--- config.mk ---
export PLATFORM = asap7
export DESIGN_NAME = dds_wave_gen
export DESIGN_NICKNAME = d
export VERILOG_FILES = /design/src/rtl/dds_wave_gen.sv
export SDC_FILE = /design/constraint.sdc
export NUM_CORES = 1
export LEC_CHECK = 0
export BUFFER_PORTS_ARGS = -buffer_cell BUFx2_ASAP7_75t_R
export CORE_MARGIN = 1
export CORE_UTILIZATION = 56
export CORNER = WC
export CTS_BUF_LIST = BUFx8_ASAP7_75t_R
export DETAILED_ROUTE_END_ITERATION = 16
export HOLD_SLACK_MARGIN = 3.0
export PLACE_DENSITY = 0.79
export RECOVER_POWER = 50
export SLEW_MARGIN = 10
export SYNTH_ARGS = -nofsm -noshare
export SYNTH_HDL_FRONTEND = slang
export SYNTH_SLANG_ARGS = --single-unit
--- constraint.sdc ---
# times in ps, capacitances in fF
create_clock -name clk -period 1130 [get_ports clk]
set_input_delay 226 -clock clk [delete_from_list [all_inputs] [get_ports clk]]
set_output_delay 226 -clock clk [all_outputs]
set_load 5 [all_outputs]
--- src/rtl/dds_wave_gen.sv ---
// dds_wave_gen: DDS sine/square/triangle/sawtooth source for an 8-bit parallel DAC.
// New settings arrive via a valid/ready handshake and are swapped in at the phase wrap.
module dds_wave_gen #(
  parameter int ACC_W = 32,
  parameter int PH_W = 10,
  parameter logic [7:0] IDLE_CODE = 8'h80
) (
  input  logic             clk,
  input  logic             rstn,
  input  logic             enable,
  input  logic             cfg_valid,
  output logic             cfg_ready,
  input  logic [ACC_W-1:0] cfg_ftw,
  input  logic [PH_W-1:0]  cfg_phase,
  input  logic [7:0]       cfg_amp,
  input  logic [1:0]       cfg_wave,
  output logic             running,
  output logic             da_clk,
  output logic [7:0]       da_data
);
  localparam int QW = PH_W - 2;
  localparam int QD = 1 << QW;
  typedef enum logic [1:0] {IDLE, RUN, PEND} state_t;
  typedef struct packed {
    logic [ACC_W-1:0] ftw;
    logic [PH_W-1:0]  phase;
    logic [7:0]       amp;
    logic [1:0]       wave;
  } cfg_t;
  state_t state, state_nx;
  cfg_t act, shd, cfg_in;
  logic [ACC_W-1:0] acc;
  logic [ACC_W:0] sum;
  logic accept, go, wrap;
  logic [PH_W-1:0] ph1;
  logic [1:0] wave1;
  logic [7:0] amp1, amp2;
  logic v1, v2;
  logic signed [7:0] s, s2, s_sin, s_sq, s_tri, s_saw;
  logic signed [16:0] prod;
  logic [QW-1:0] idx;
  logic [PH_W-2:0] tx;
  logic [PH_W+6:0] tri_p;
  logic [7:0] t, raw;
  logic [6:0] lut [QD];
  function automatic logic [6:0] sin_q(input int i);
    return 7'($rtoi(127.0 * $sin(3.14159265358979 / 2.0 * (real'(i) + 0.5) / real'(QD)) + 0.5));
  endfunction
  // quarter-wave table is fixed at elaboration
  for (genvar i = 0; i < QD; i++) begin : g_lut
    assign lut[i] = sin_q(i);
  end
  assign cfg_in = {cfg_ftw, cfg_phase, cfg_amp, cfg_wave};
  assign accept = cfg_valid & cfg_ready;
  assign go = running & enable;
  assign sum = {1'b0, acc} + {1'b0, act.ftw};
  assign wrap = sum[ACC_W];
  assign da_clk = ~clk;
  always_ff @(posedge clk or negedge rstn)
    if (!rstn) state <= IDLE;
    else state <= state_nx;
  always_comb begin
    state_nx = state;
    case (state)
      IDLE: state_nx = enable ? RUN : IDLE;
      RUN: state_nx = !enable ? IDLE : accept ? PEND : RUN;
      PEND: state_nx = !enable ? IDLE : wrap ? RUN : PEND;
      default: state_nx = IDLE;
    endcase
  end
  always_comb begin
    cfg_ready = state != PEND;
    running = state != IDLE;
  end
  always_ff @(posedge clk or negedge rstn)
    if (!rstn) begin
      act <= '0;
      shd <= '0;
    end else begin
      if (accept) shd <= cfg_in;
      if (state == IDLE && accept) act <= cfg_in;
      else if (state == PEND && enable && wrap) act <= shd;
    end
  always_comb begin
    idx = ph1[PH_W-2] ? ~ph1[QW-1:0] : ph1[QW-1:0];
    s_sin = ph1[PH_W-1] ? -$signed({1'b0, lut[idx]}) : $signed({1'b0, lut[idx]});
    s_sq = ph1[PH_W-1] ? 8'sh81 : 8'sh7f;
    tx = ph1[PH_W-2:0];
    tri_p = {tx, 8'd0} - {8'd0, tx};
    t = 8'(tri_p >> (PH_W - 1));
    s_tri = ph1[PH_W-1] ? 8'd127 - t : t - 8'd127;
    raw = {~ph1[PH_W-1], ph1[PH_W-2 -: 7]};
    s_saw = raw == 8'h80 ? 8'sh81 : raw;
    s = wave1 == 2'd0 ? s_sin : wave1 == 2'd1 ? s_sq : wave1 == 2'd2 ? s_tri : s_saw;
  end
  assign prod = s2 * $signed({1'b0, amp2});
  // a stop flushes every stage so the DAC returns to mid-scale on the next clock
  always_ff @(posedge clk or negedge rstn)
    if (!rstn) begin
      acc <= '0;
      ph1 <= '0;
      wave1 <= '0;
      amp1 <= '0;
      v1 <= 1'b0;
      s2 <= '0;
      amp2 <= '0;
      v2 <= 1'b0;
      da_data <= IDLE_CODE;
    end else begin
      acc <= go ? sum[ACC_W-1:0] : '0;
      ph1 <= acc[ACC_W-1 -: PH_W] + act.phase;
      wave1 <= act.wave;
      amp1 <= act.amp;
      v1 <= go;
      s2 <= s;
      amp2 <= amp1;
      v2 <= v1 & go;
      da_data <= (v2 && go) ? 8'(prod >>> 8) + 8'd128 : IDLE_CODE;
    end
endmodule

==> results.toml, run 1 <==
[timing]
skew_ps = 8.32
slew_violations = 154
setup_viol = 0
clock.fmax_mhz = 955
period_needed_ps = 1047
fin_hold_ws_ps = 68.3
post-route-period-util_pct = 92.6
grt_setup_unrepaired = "false"
hold_viol = 0
tightest_slew_ps = 619
slew_headroom_pct = -93.5
fin_setup_tns_ps = 0

[clocking]
cts.clk_slew.worst_paths_ps = 29
cts_hold_buf = 0
clk_latency_ps = 98
cts_tree = "built"
clock_tree.root_cell = "BUFx8"
htree_levels = 4
cts_resized = 0
clock_path_buffers = 2
numCtsBuffers = 17
cts_setup_buffers = 0

[logic_synthesis]
synth_area_leaders = "DFFASRHQNx1, XNOR2x2, AO21x1, NAND2x1, NOR2x1"
synth-simple-area-share_pct = 20.8
synth_area_um2 = 210
synth-xor-area-share_pct = 9.42
synth_compound_area_share_pct = 22.1
synth_seq_cells = 184
synth-main-ff-cell = "DFFASRHQNx1"
syn_inst = 1558
synthAdderAreaFrac_pct = 7.40
yosysWarnings = 1
yosysTopAreaCell = "DFFASRHQNx1"
synth.avg_cell_area_um2 = 0.134
synth_comb_area_leader = "compound AO/OA/AOI/OAI gates"
ys_types = 39
async_reset_ff_share_pct = 100
ys_seq_area_share_pct = 33.3
synth_top_area_share_pct = 33.3

[die]
coreArea_um2 = 370
core.rowCount = 71
die_area_um2 = 455
initial_core_util_pct = 56.7
dieWidth_um = 21.3
ios = 67
dieHeight_um = 21.3

[grt]
grt_pass1_vias = 13300
grt-busiest-layer = "M2"
use_m4_pct = 2.72
grtUsagem2_pct = 24.7
m3_usage_pct = 21.7
grt-ovfl-total = 0
grt_pass1_wl_um = 6360
grt_use_total_pct = 10.4
grt_start_max_net_pins = 96

[routing]
finalWirelength_um = 3860
drt-initial-drc-count = 375
wl_per_cell_um = 2.03
antenna_left = 0
vias = 14300
drcViolationCount = 0
vias_per_cell = 7.52
drtPass1Iterations = 4

[setup_path]
end_kind = "flip-flop"
worstPathMaxFanout = 11
worstSetupStartpointType = "flip-flop"
critPathKind = "reg -> reg"
crit_path_frequent_cell = "FAx1"
cpPeakStageDelay_ps = 154
arrival_ps = 1113
worstPathCellList = "NOR2x1, FAx1, INVx1, FAx1, INVx1, FAx1, INVx1, FAx1, AND2x2, OA21x2, AO21x1, OR4x1, AO221x1, NAND2x1, MAJx2, AO21x1"
crit_required_ps = 1197
cp_slowest_cell = "DFFASRHQNx1"

[final_layout]
fillers = 1851
drive_gt1_share_pct = 33.0
areaGrowthSynthToFinish_pct = 7.91
finalNetCount = 1842
regArea_um2 = 69.8
antenna_cells = 0
multi_input_area_um2 = 125

[place]
io_buffers = 66
dp_hpwl_um = 2860
gp_congestion = 0.577

[run]
drv_cap = 0

[hold_path]
hp-class = "reg -> reg"

[status]
outcome = "complete, but fails checks"
violations = "max-slew violations"
worst paths after layout:
path | start | endpoint | slack, ps | depth (start not counted)
max | amp2[2] | da_data[7] | 83 | 16
min | amp1[5] | amp2[5] | 68 | 1
max reg2reg | amp2[2] | da_data[7] | 83 | 16
min reg2reg | amp1[5] | amp2[5] | 68 | 1
max in group asynchronous | rstn | acc[4] | 469 | 2
min in group asynchronous | rstn | da_data[1] | 199 | 1
stage by stage:
step	worst slack [ps]	area, um2	cells	utilization (%)
after CTS	88.1	226	1901	61.2
after detailed placement	93.6	220	1869	59.7
after global placement	119	220	1869	59.7
final	83.4	226	1901	61.2
after floorplan	164	218	1741	-
after global routing	36.7	226	1901	61.2
worst max-delay path, delay by kind of cell (launching register included):
kind	cells	cell delay [ps]
and+or+nand+nor	4	217
AOI/OAI and AO/OA	4	167
buffers and inverters	3	88
adders and majority gates	5	387
DFF	1	154
cells in the mapped netlist, types with 4 or more instances:
| master | count |
|---|---|
| OA22x2 | 9 |
| AO32x1 | 14 |
| AND4x1 | 8 |
| OR4x1 | 18 |
| DFFASRHQNx1 | 184 |
| AOI21x1 | 61 |
| INVx1 | 141 |
| FAx1 | 40 |
| XOR2x2 | 47 |
| BUFx6f | 6 |
| AOI22x1 | 6 |
| OR2x2 | 42 |
| OA21x2 | 61 |
| OAI21x1 | 14 |
| MAJx2 | 56 |
| AO22x1 | 10 |
| AND3x1 | 36 |
| NOR2x1 | 118 |
| AO221x1 | 19 |
| AND2x2 | 78 |
| OA211x2 | 77 |
| BUFx3 | 11 |
| BUFx2 | 91 |
| OR3x1 | 45 |
| NAND2x1 | 131 |
| OAI22x1 | 4 |
| AO21x1 | 132 |
| XNOR2x2 | 76 |
layout by cell type (no fill, tap or decap), types with 6 or more instances in the layout:
cell type    synthesis  final
OA21x2              61     61
AND4x1               8      8
OR3x1               45     45
AO32x1              14     14
OR4x1               18     18
BUFx2               91     85
AND3x1              36     36
OAI21x1             14     14
AOI22x1              6      6
XNOR2x2             76     76
AOI21x1             61     61
NAND2x1            131    131
MAJx2               56     56
AND2x2              78     78
OA22x2               9      9
XOR2x2              47     47
AO22x1              10     10
OA211x2             77     77
DFFASRHQNx1        184    184
OR2x2               42     42
AO221x1             19     19
BUFx8                0     18
AO21x1             132    132
FAx1                40     40
INVx1              141    140
TIEHIx1              1    184
NOR2x1             118    118
flip-flops by register name, indices dropped and copies added (netlist names), 2 cells and up:
register and flops:
amp2 8, acc 32, wave1 2, act 52
shd 52, s2 8, state 2, ph1 10
da_data 8, amp1 8
metal layers:
metal	share of wire [%]	routed length, um
M5	1.7	65
M3	52	1990
M7	0	0
M6	0	0
M2	36	1390
M4	11	412
cells by family (layout without fill, tap and decap cells):
family | after synthesis | in the layout
adders and majority gates | 96 | 96
buffers and inverters | 249 | 267
DFF | 184 | 184
xor gates and xnor gates | 123 | 123
and+or+nand+nor | 487 | 487
other | 1 | 184
AOI/OAI and AO/OA | 418 | 418
final cells by class:
type	count	share of cell area, %
repair buffers	93	3.12
tie cells	184	3.56
flip-flops and latches	184	30.9
clock inverters	15	1.17
well taps	142	1.83
clock buffers	19	1.43
inverters	140	2.72
multi-input cells	1124	55.3
Power of run 1 is not shown: default switching activity piles up to over one toggle a cycle in this logic, so the estimate is an artifact.
==> run 2: changes to the inputs <==
--- a/config.mk
+++ b/config.mk
@@ -12,7 +12,7 @@
 export CTS_BUF_LIST = BUFx8_ASAP7_75t_R
 export DETAILED_ROUTE_END_ITERATION = 16
 export HOLD_SLACK_MARGIN = 3.0
-export PLACE_DENSITY = 0.79
+export PLACE_DENSITY_LB_ADDON = 0.25
 export RECOVER_POWER = 50
 export SLEW_MARGIN = 10
 export SYNTH_ARGS = -nofsm -noshare
==> run 2 against run 1 <==
  * The run still ends with max-slew violations unresolved
  * Core utilization about the same
  * Worst setup slack lost 4.4 ps
  * Die area did not move
  * Global-route usage up 0.34 points
  * Critical path type unchanged
  * Critical endpoint unchanged
==> results.toml, run 2 (same netlist as run 1, synthesis figures left out) <==
[status]
outcome = "complete, but fails checks"
violations = "max-slew violations"

[timing]
clock.fmax_mhz = 951
slew_violations = 143
period_needed_ps = 1051
skew_ps = 7.85
hold_viol = 0
tightest_slew_ps = 577
grt_setup_unrepaired = "false"
post-route-period-util_pct = 93.0
setup_viol = 0
slew_headroom_pct = -80.4
fin_setup_tns_ps = 0

[grt]
grt_pass1_vias = 13300
grt_pass1_wl_um = 6530
grt_use_total_pct = 10.8
grt-ovfl-total = 0
grt_start_max_net_pins = 81

[setup_path]
critPathKind = "reg -> reg"
worstSetupStartpointType = "flip-flop"
worstPathMaxFanout = 12
crit_required_ps = 1196
arrival_ps = 1117
end_kind = "flip-flop"

[die]
dieWidth_um = 21.3
die_area_um2 = 455
dieHeight_um = 21.3
coreArea_um2 = 370
core.rowCount = 71
ios = 67
initial_core_util_pct = 56.7

[routing]
vias_per_cell = 7.59
drtPass1Iterations = 4
drt-initial-drc-count = 499
finalWirelength_um = 3970
wl_per_cell_um = 2.08
vias = 14500
drcViolationCount = 0
antenna_left = 0

[clocking]
cts.clk_slew.worst_paths_ps = 29
cts_hold_buf = 0
clock_tree.root_cell = "BUFx8"
cts_tree = "built"
cts_setup_buffers = 0
numCtsBuffers = 17
clock_path_buffers = 2
htree_levels = 4
clk_latency_ps = 96
cts_resized = 0

[place]
io_buffers = 66
gp_congestion = 0.593
dp_hpwl_um = 2920

[hold_path]
hp-class = "reg -> reg"

[final_layout]
antenna_cells = 0
areaGrowthSynthToFinish_pct = 7.84
finalNetCount = 1846
drive_gt1_share_pct = 33.1
final_cell_mix = "DFFASRHQNx1, TIEHIx1, INVx1"
largestRegisters = "act x52, shd x52, acc x32"

[run]
drv_cap = 0
## run 2: changes by cell type in the layout (fill, tap and decap cells not counted), moves of 2 or more
cell / before / now
INVx6: 1 / 3
INVx5: 2 / 0
BUFx2: 85 / 89
CKINVDCx6p67: 2 / 0
## run 2: metal layers
layer  GRT usage [%]  up-vias  wire length, um
M1                 -     5369                -
M2              25.6     8144             1470
M5              2.14        4               73
M6                 0        4                0
M7                 0        -                2
M4              2.36       90              369
M3              22.5      840             2050
## run 2: final timing paths
check,from,endpoint,slack [ps],depth (start not counted)
max,amp2[3],da_data[7],79,14
min,amp1[7],amp2[7],67,1
max reg2reg,amp2[3],da_data[7],79,14
min reg2reg,amp1[7],amp2[7],67,1
max in group asynchronous,rstn,shd[32],468,2
min in group asynchronous,rstn,da_data[1],229,1
## run 2: cell type report
| class | count | area (um2) |
|---|---|---|
| flip-flops and latches | 184 | 69.8 |
| fillers | 1985 | 144 |
| multi-input cells | 1124 | 125 |
| inverters | 140 | 6.14 |
| tie cells | 184 | 8.05 |
| clock inverters | 14 | 2.20 |
| repair buffers | 97 | 7.35 |
| well taps | 142 | 4.14 |
| clock buffers | 19 | 3.22 |
## run 2: worst max-delay path, cell delays in order (launching register included)
cell and delay [ps]:
DFFASRHQNx1 158, OR2x2 65, FAx1 94, XOR2x2 71
FAx1 104, FAx1 118, OAI21x1 27, AO221x1 49
AO21x1 42, OA211x2 59, OR4x1 60, AO221x1 66
NAND2x1 35, MAJx2 43, AO21x1 26
## run 2: metrics by stage
step	std cells	setup WS [ps]	utilization [%]	area, um2	hold WS [ps]
after floorplan	1741	164	-	218	67.2
after CTS	1904	77.7	61.2	226	66.8
after global placement	1873	109	59.7	221	67.1
after global routing	1904	36.4	61.1	226	68.2
after detailed placement	1873	85.4	59.7	221	68.2
final	1904	79.0	61.1	226	66.7
Power of run 2 is left out for the same reason.
==> run 3: changes to the inputs <==
--- a/config.mk
+++ b/config.mk
@@ -9,7 +9,7 @@
 export CORE_MARGIN = 1
 export CORE_UTILIZATION = 56
 export CORNER = WC
-export CTS_BUF_LIST = BUFx8_ASAP7_75t_R
+export CTS_BUF_LIST = BUFx8_ASAP7_75t_R BUFx16f_ASAP7_75t_R
 export DETAILED_ROUTE_END_ITERATION = 16
 export HOLD_SLACK_MARGIN = 3.0
 export PLACE_DENSITY_LB_ADDON = 0.25
==> run 3 against run 2 <==
  * The run still ends with max-slew violations unresolved
  * Global-route usage increased by 0.067 points
  * Wire length up 0.18%
  * Worst setup slack worse by 2.2 ps
  * Hold slack got worse by 1.6 ps
  * Core utilization is 0.63 points higher
  * Flip-flop and latch count did not move
  * Critical path depth did not move
  * Fmax is 0.21% lower
  * Critical path type unchanged
==> results.toml, run 3 (same netlist as run 1, synthesis figures left out) <==
[die]
initial_core_util_pct = 56.7
die_area_um2 = 455
ios = 67
dieWidth_um = 21.3
core.rowCount = 71
coreArea_um2 = 370
dieHeight_um = 21.3

[setup_path]
r2r_slack_ps = 77
arrival_ps = 1134
crit_required_ps = 1210
worstSetupStartpointType = "flip-flop"
end_kind = "flip-flop"
critPathKind = "reg -> reg"
worstPathMaxFanout = 12

[final_layout]
drive_gt1_share_pct = 33.1
largestRegisters = "act x52, shd x52, acc x32"
antenna_cells = 0
final_cell_mix = "DFFASRHQNx1, TIEHIx1, INVx1"
utilization_pct = 61.8
fillers = 1954
areaGrowthSynthToFinish_pct = 8.95
finalNetCount = 1846

[status]
violations = "max-slew violations"
outcome = "complete, but fails checks"

[clocking]
htree_levels = 4
clock_path_buffers = 2
cts_tree = "built"
cts.clk_slew.worst_paths_ps = 21
cts_hold_buf = 0
clock_tree.root_cell = "BUFx8"
clk_latency_ps = 120
cts_setup_buffers = 0
cts_resized = 0
numCtsBuffers = 17

[grt]
grt_start_max_net_pins = 81
grt-ovfl-total = 0
grt_use_total_pct = 10.9
grt_pass1_wl_um = 6560
grt_pass1_vias = 13300

[routing]
drt-initial-drc-count = 547
drcViolationCount = 0
antenna_left = 0
finalWirelength_um = 3970
vias = 14400
vias_per_cell = 7.57
drtPass1Iterations = 4
wl_per_cell_um = 2.09

[timing]
period_needed_ps = 1053
tightest_slew_ps = 594
fin_setup_tns_ps = 0
hold_viol = 0
post-route-period-util_pct = 93.2
fin_hold_ws_ps = 65.0
skew_ps = 14.1
clock.fmax_mhz = 949
grt_setup_unrepaired = "false"
slew_violations = 143
slew_headroom_pct = -85.7
setup_viol = 0

[place]
dp_hpwl_um = 2920
gp_congestion = 0.593
io_buffers = 66

[hold_path]
hp-class = "reg -> reg"

[run]
drv_cap = 0
## run 3: area by class of cell
class | count | area, um2 | share of cell area, %
multi-input combinational | 1124 | 125 | 54.8
sequential | 184 | 69.8 | 30.6
tie | 184 | 8.05 | 3.53
timing repair buffer | 97 | 7.35 | 3.22
inverter | 140 | 6.14 | 2.69
clock buffer | 19 | 5.55 | 2.43
tap | 142 | 4.14 | 1.81
clock inverter | 14 | 2.20 | 0.965
## run 3: worst max-delay path, stage by stage, from the launching register on
cell	delay, ps
DFFASRHQNx1	154
OR2x2	65
FAx1	94
XOR2x2	71
FAx1	104
FAx1	117
OAI21x1	28
AO221x1	49
AO21x1	42
OA211x2	60
OR4x1	60
AO221x1	66
NAND2x1	35
MAJx2	43
AO21x1	26
## run 3: path summary, 6_finish.rpt
check | from | endpoint | cells after the start
worst max-delay path | amp2[3] | da_data[7] | 14
worst min-delay path | amp1[7] | amp2[7] | 1
worst max register to register | amp2[3] | da_data[7] | 14
worst min register to register | amp1[7] | amp2[7] | 1
max in group asynchronous | rstn | shd[1] | 2
min in group asynchronous | rstn | da_data[1] | 1
## run 3: metrics by stage
| step | cells | instance area, um2 | setup WS (ps) |
|---|---|---|---|
| 4_1_cts | 1904 | 228 | 75.3 |
| 3_3_place_gp | 1873 | 221 | 109 |
| 2_1_floorplan | 1741 | 218 | 164 |
| 3_5_place_dp | 1873 | 221 | 85.4 |
| 5_1_grt | 1904 | 228 | 34.6 |
| 6_report | 1904 | 228 | 76.8 |
## run 3: layer usage
layer	wire [um]	share of wire (%)	vias to the layer above	track usage, %
M3	2050	52	856	22.5
M7	0	0	-	0
M4	382	9.6	91	2.17
M1	-	-	5369	-
M5	83	2.1	0	2.50
M6	0	0	0	0
M2	1460	37	8096	25.7
Power of run 3 is left out for the same reason.
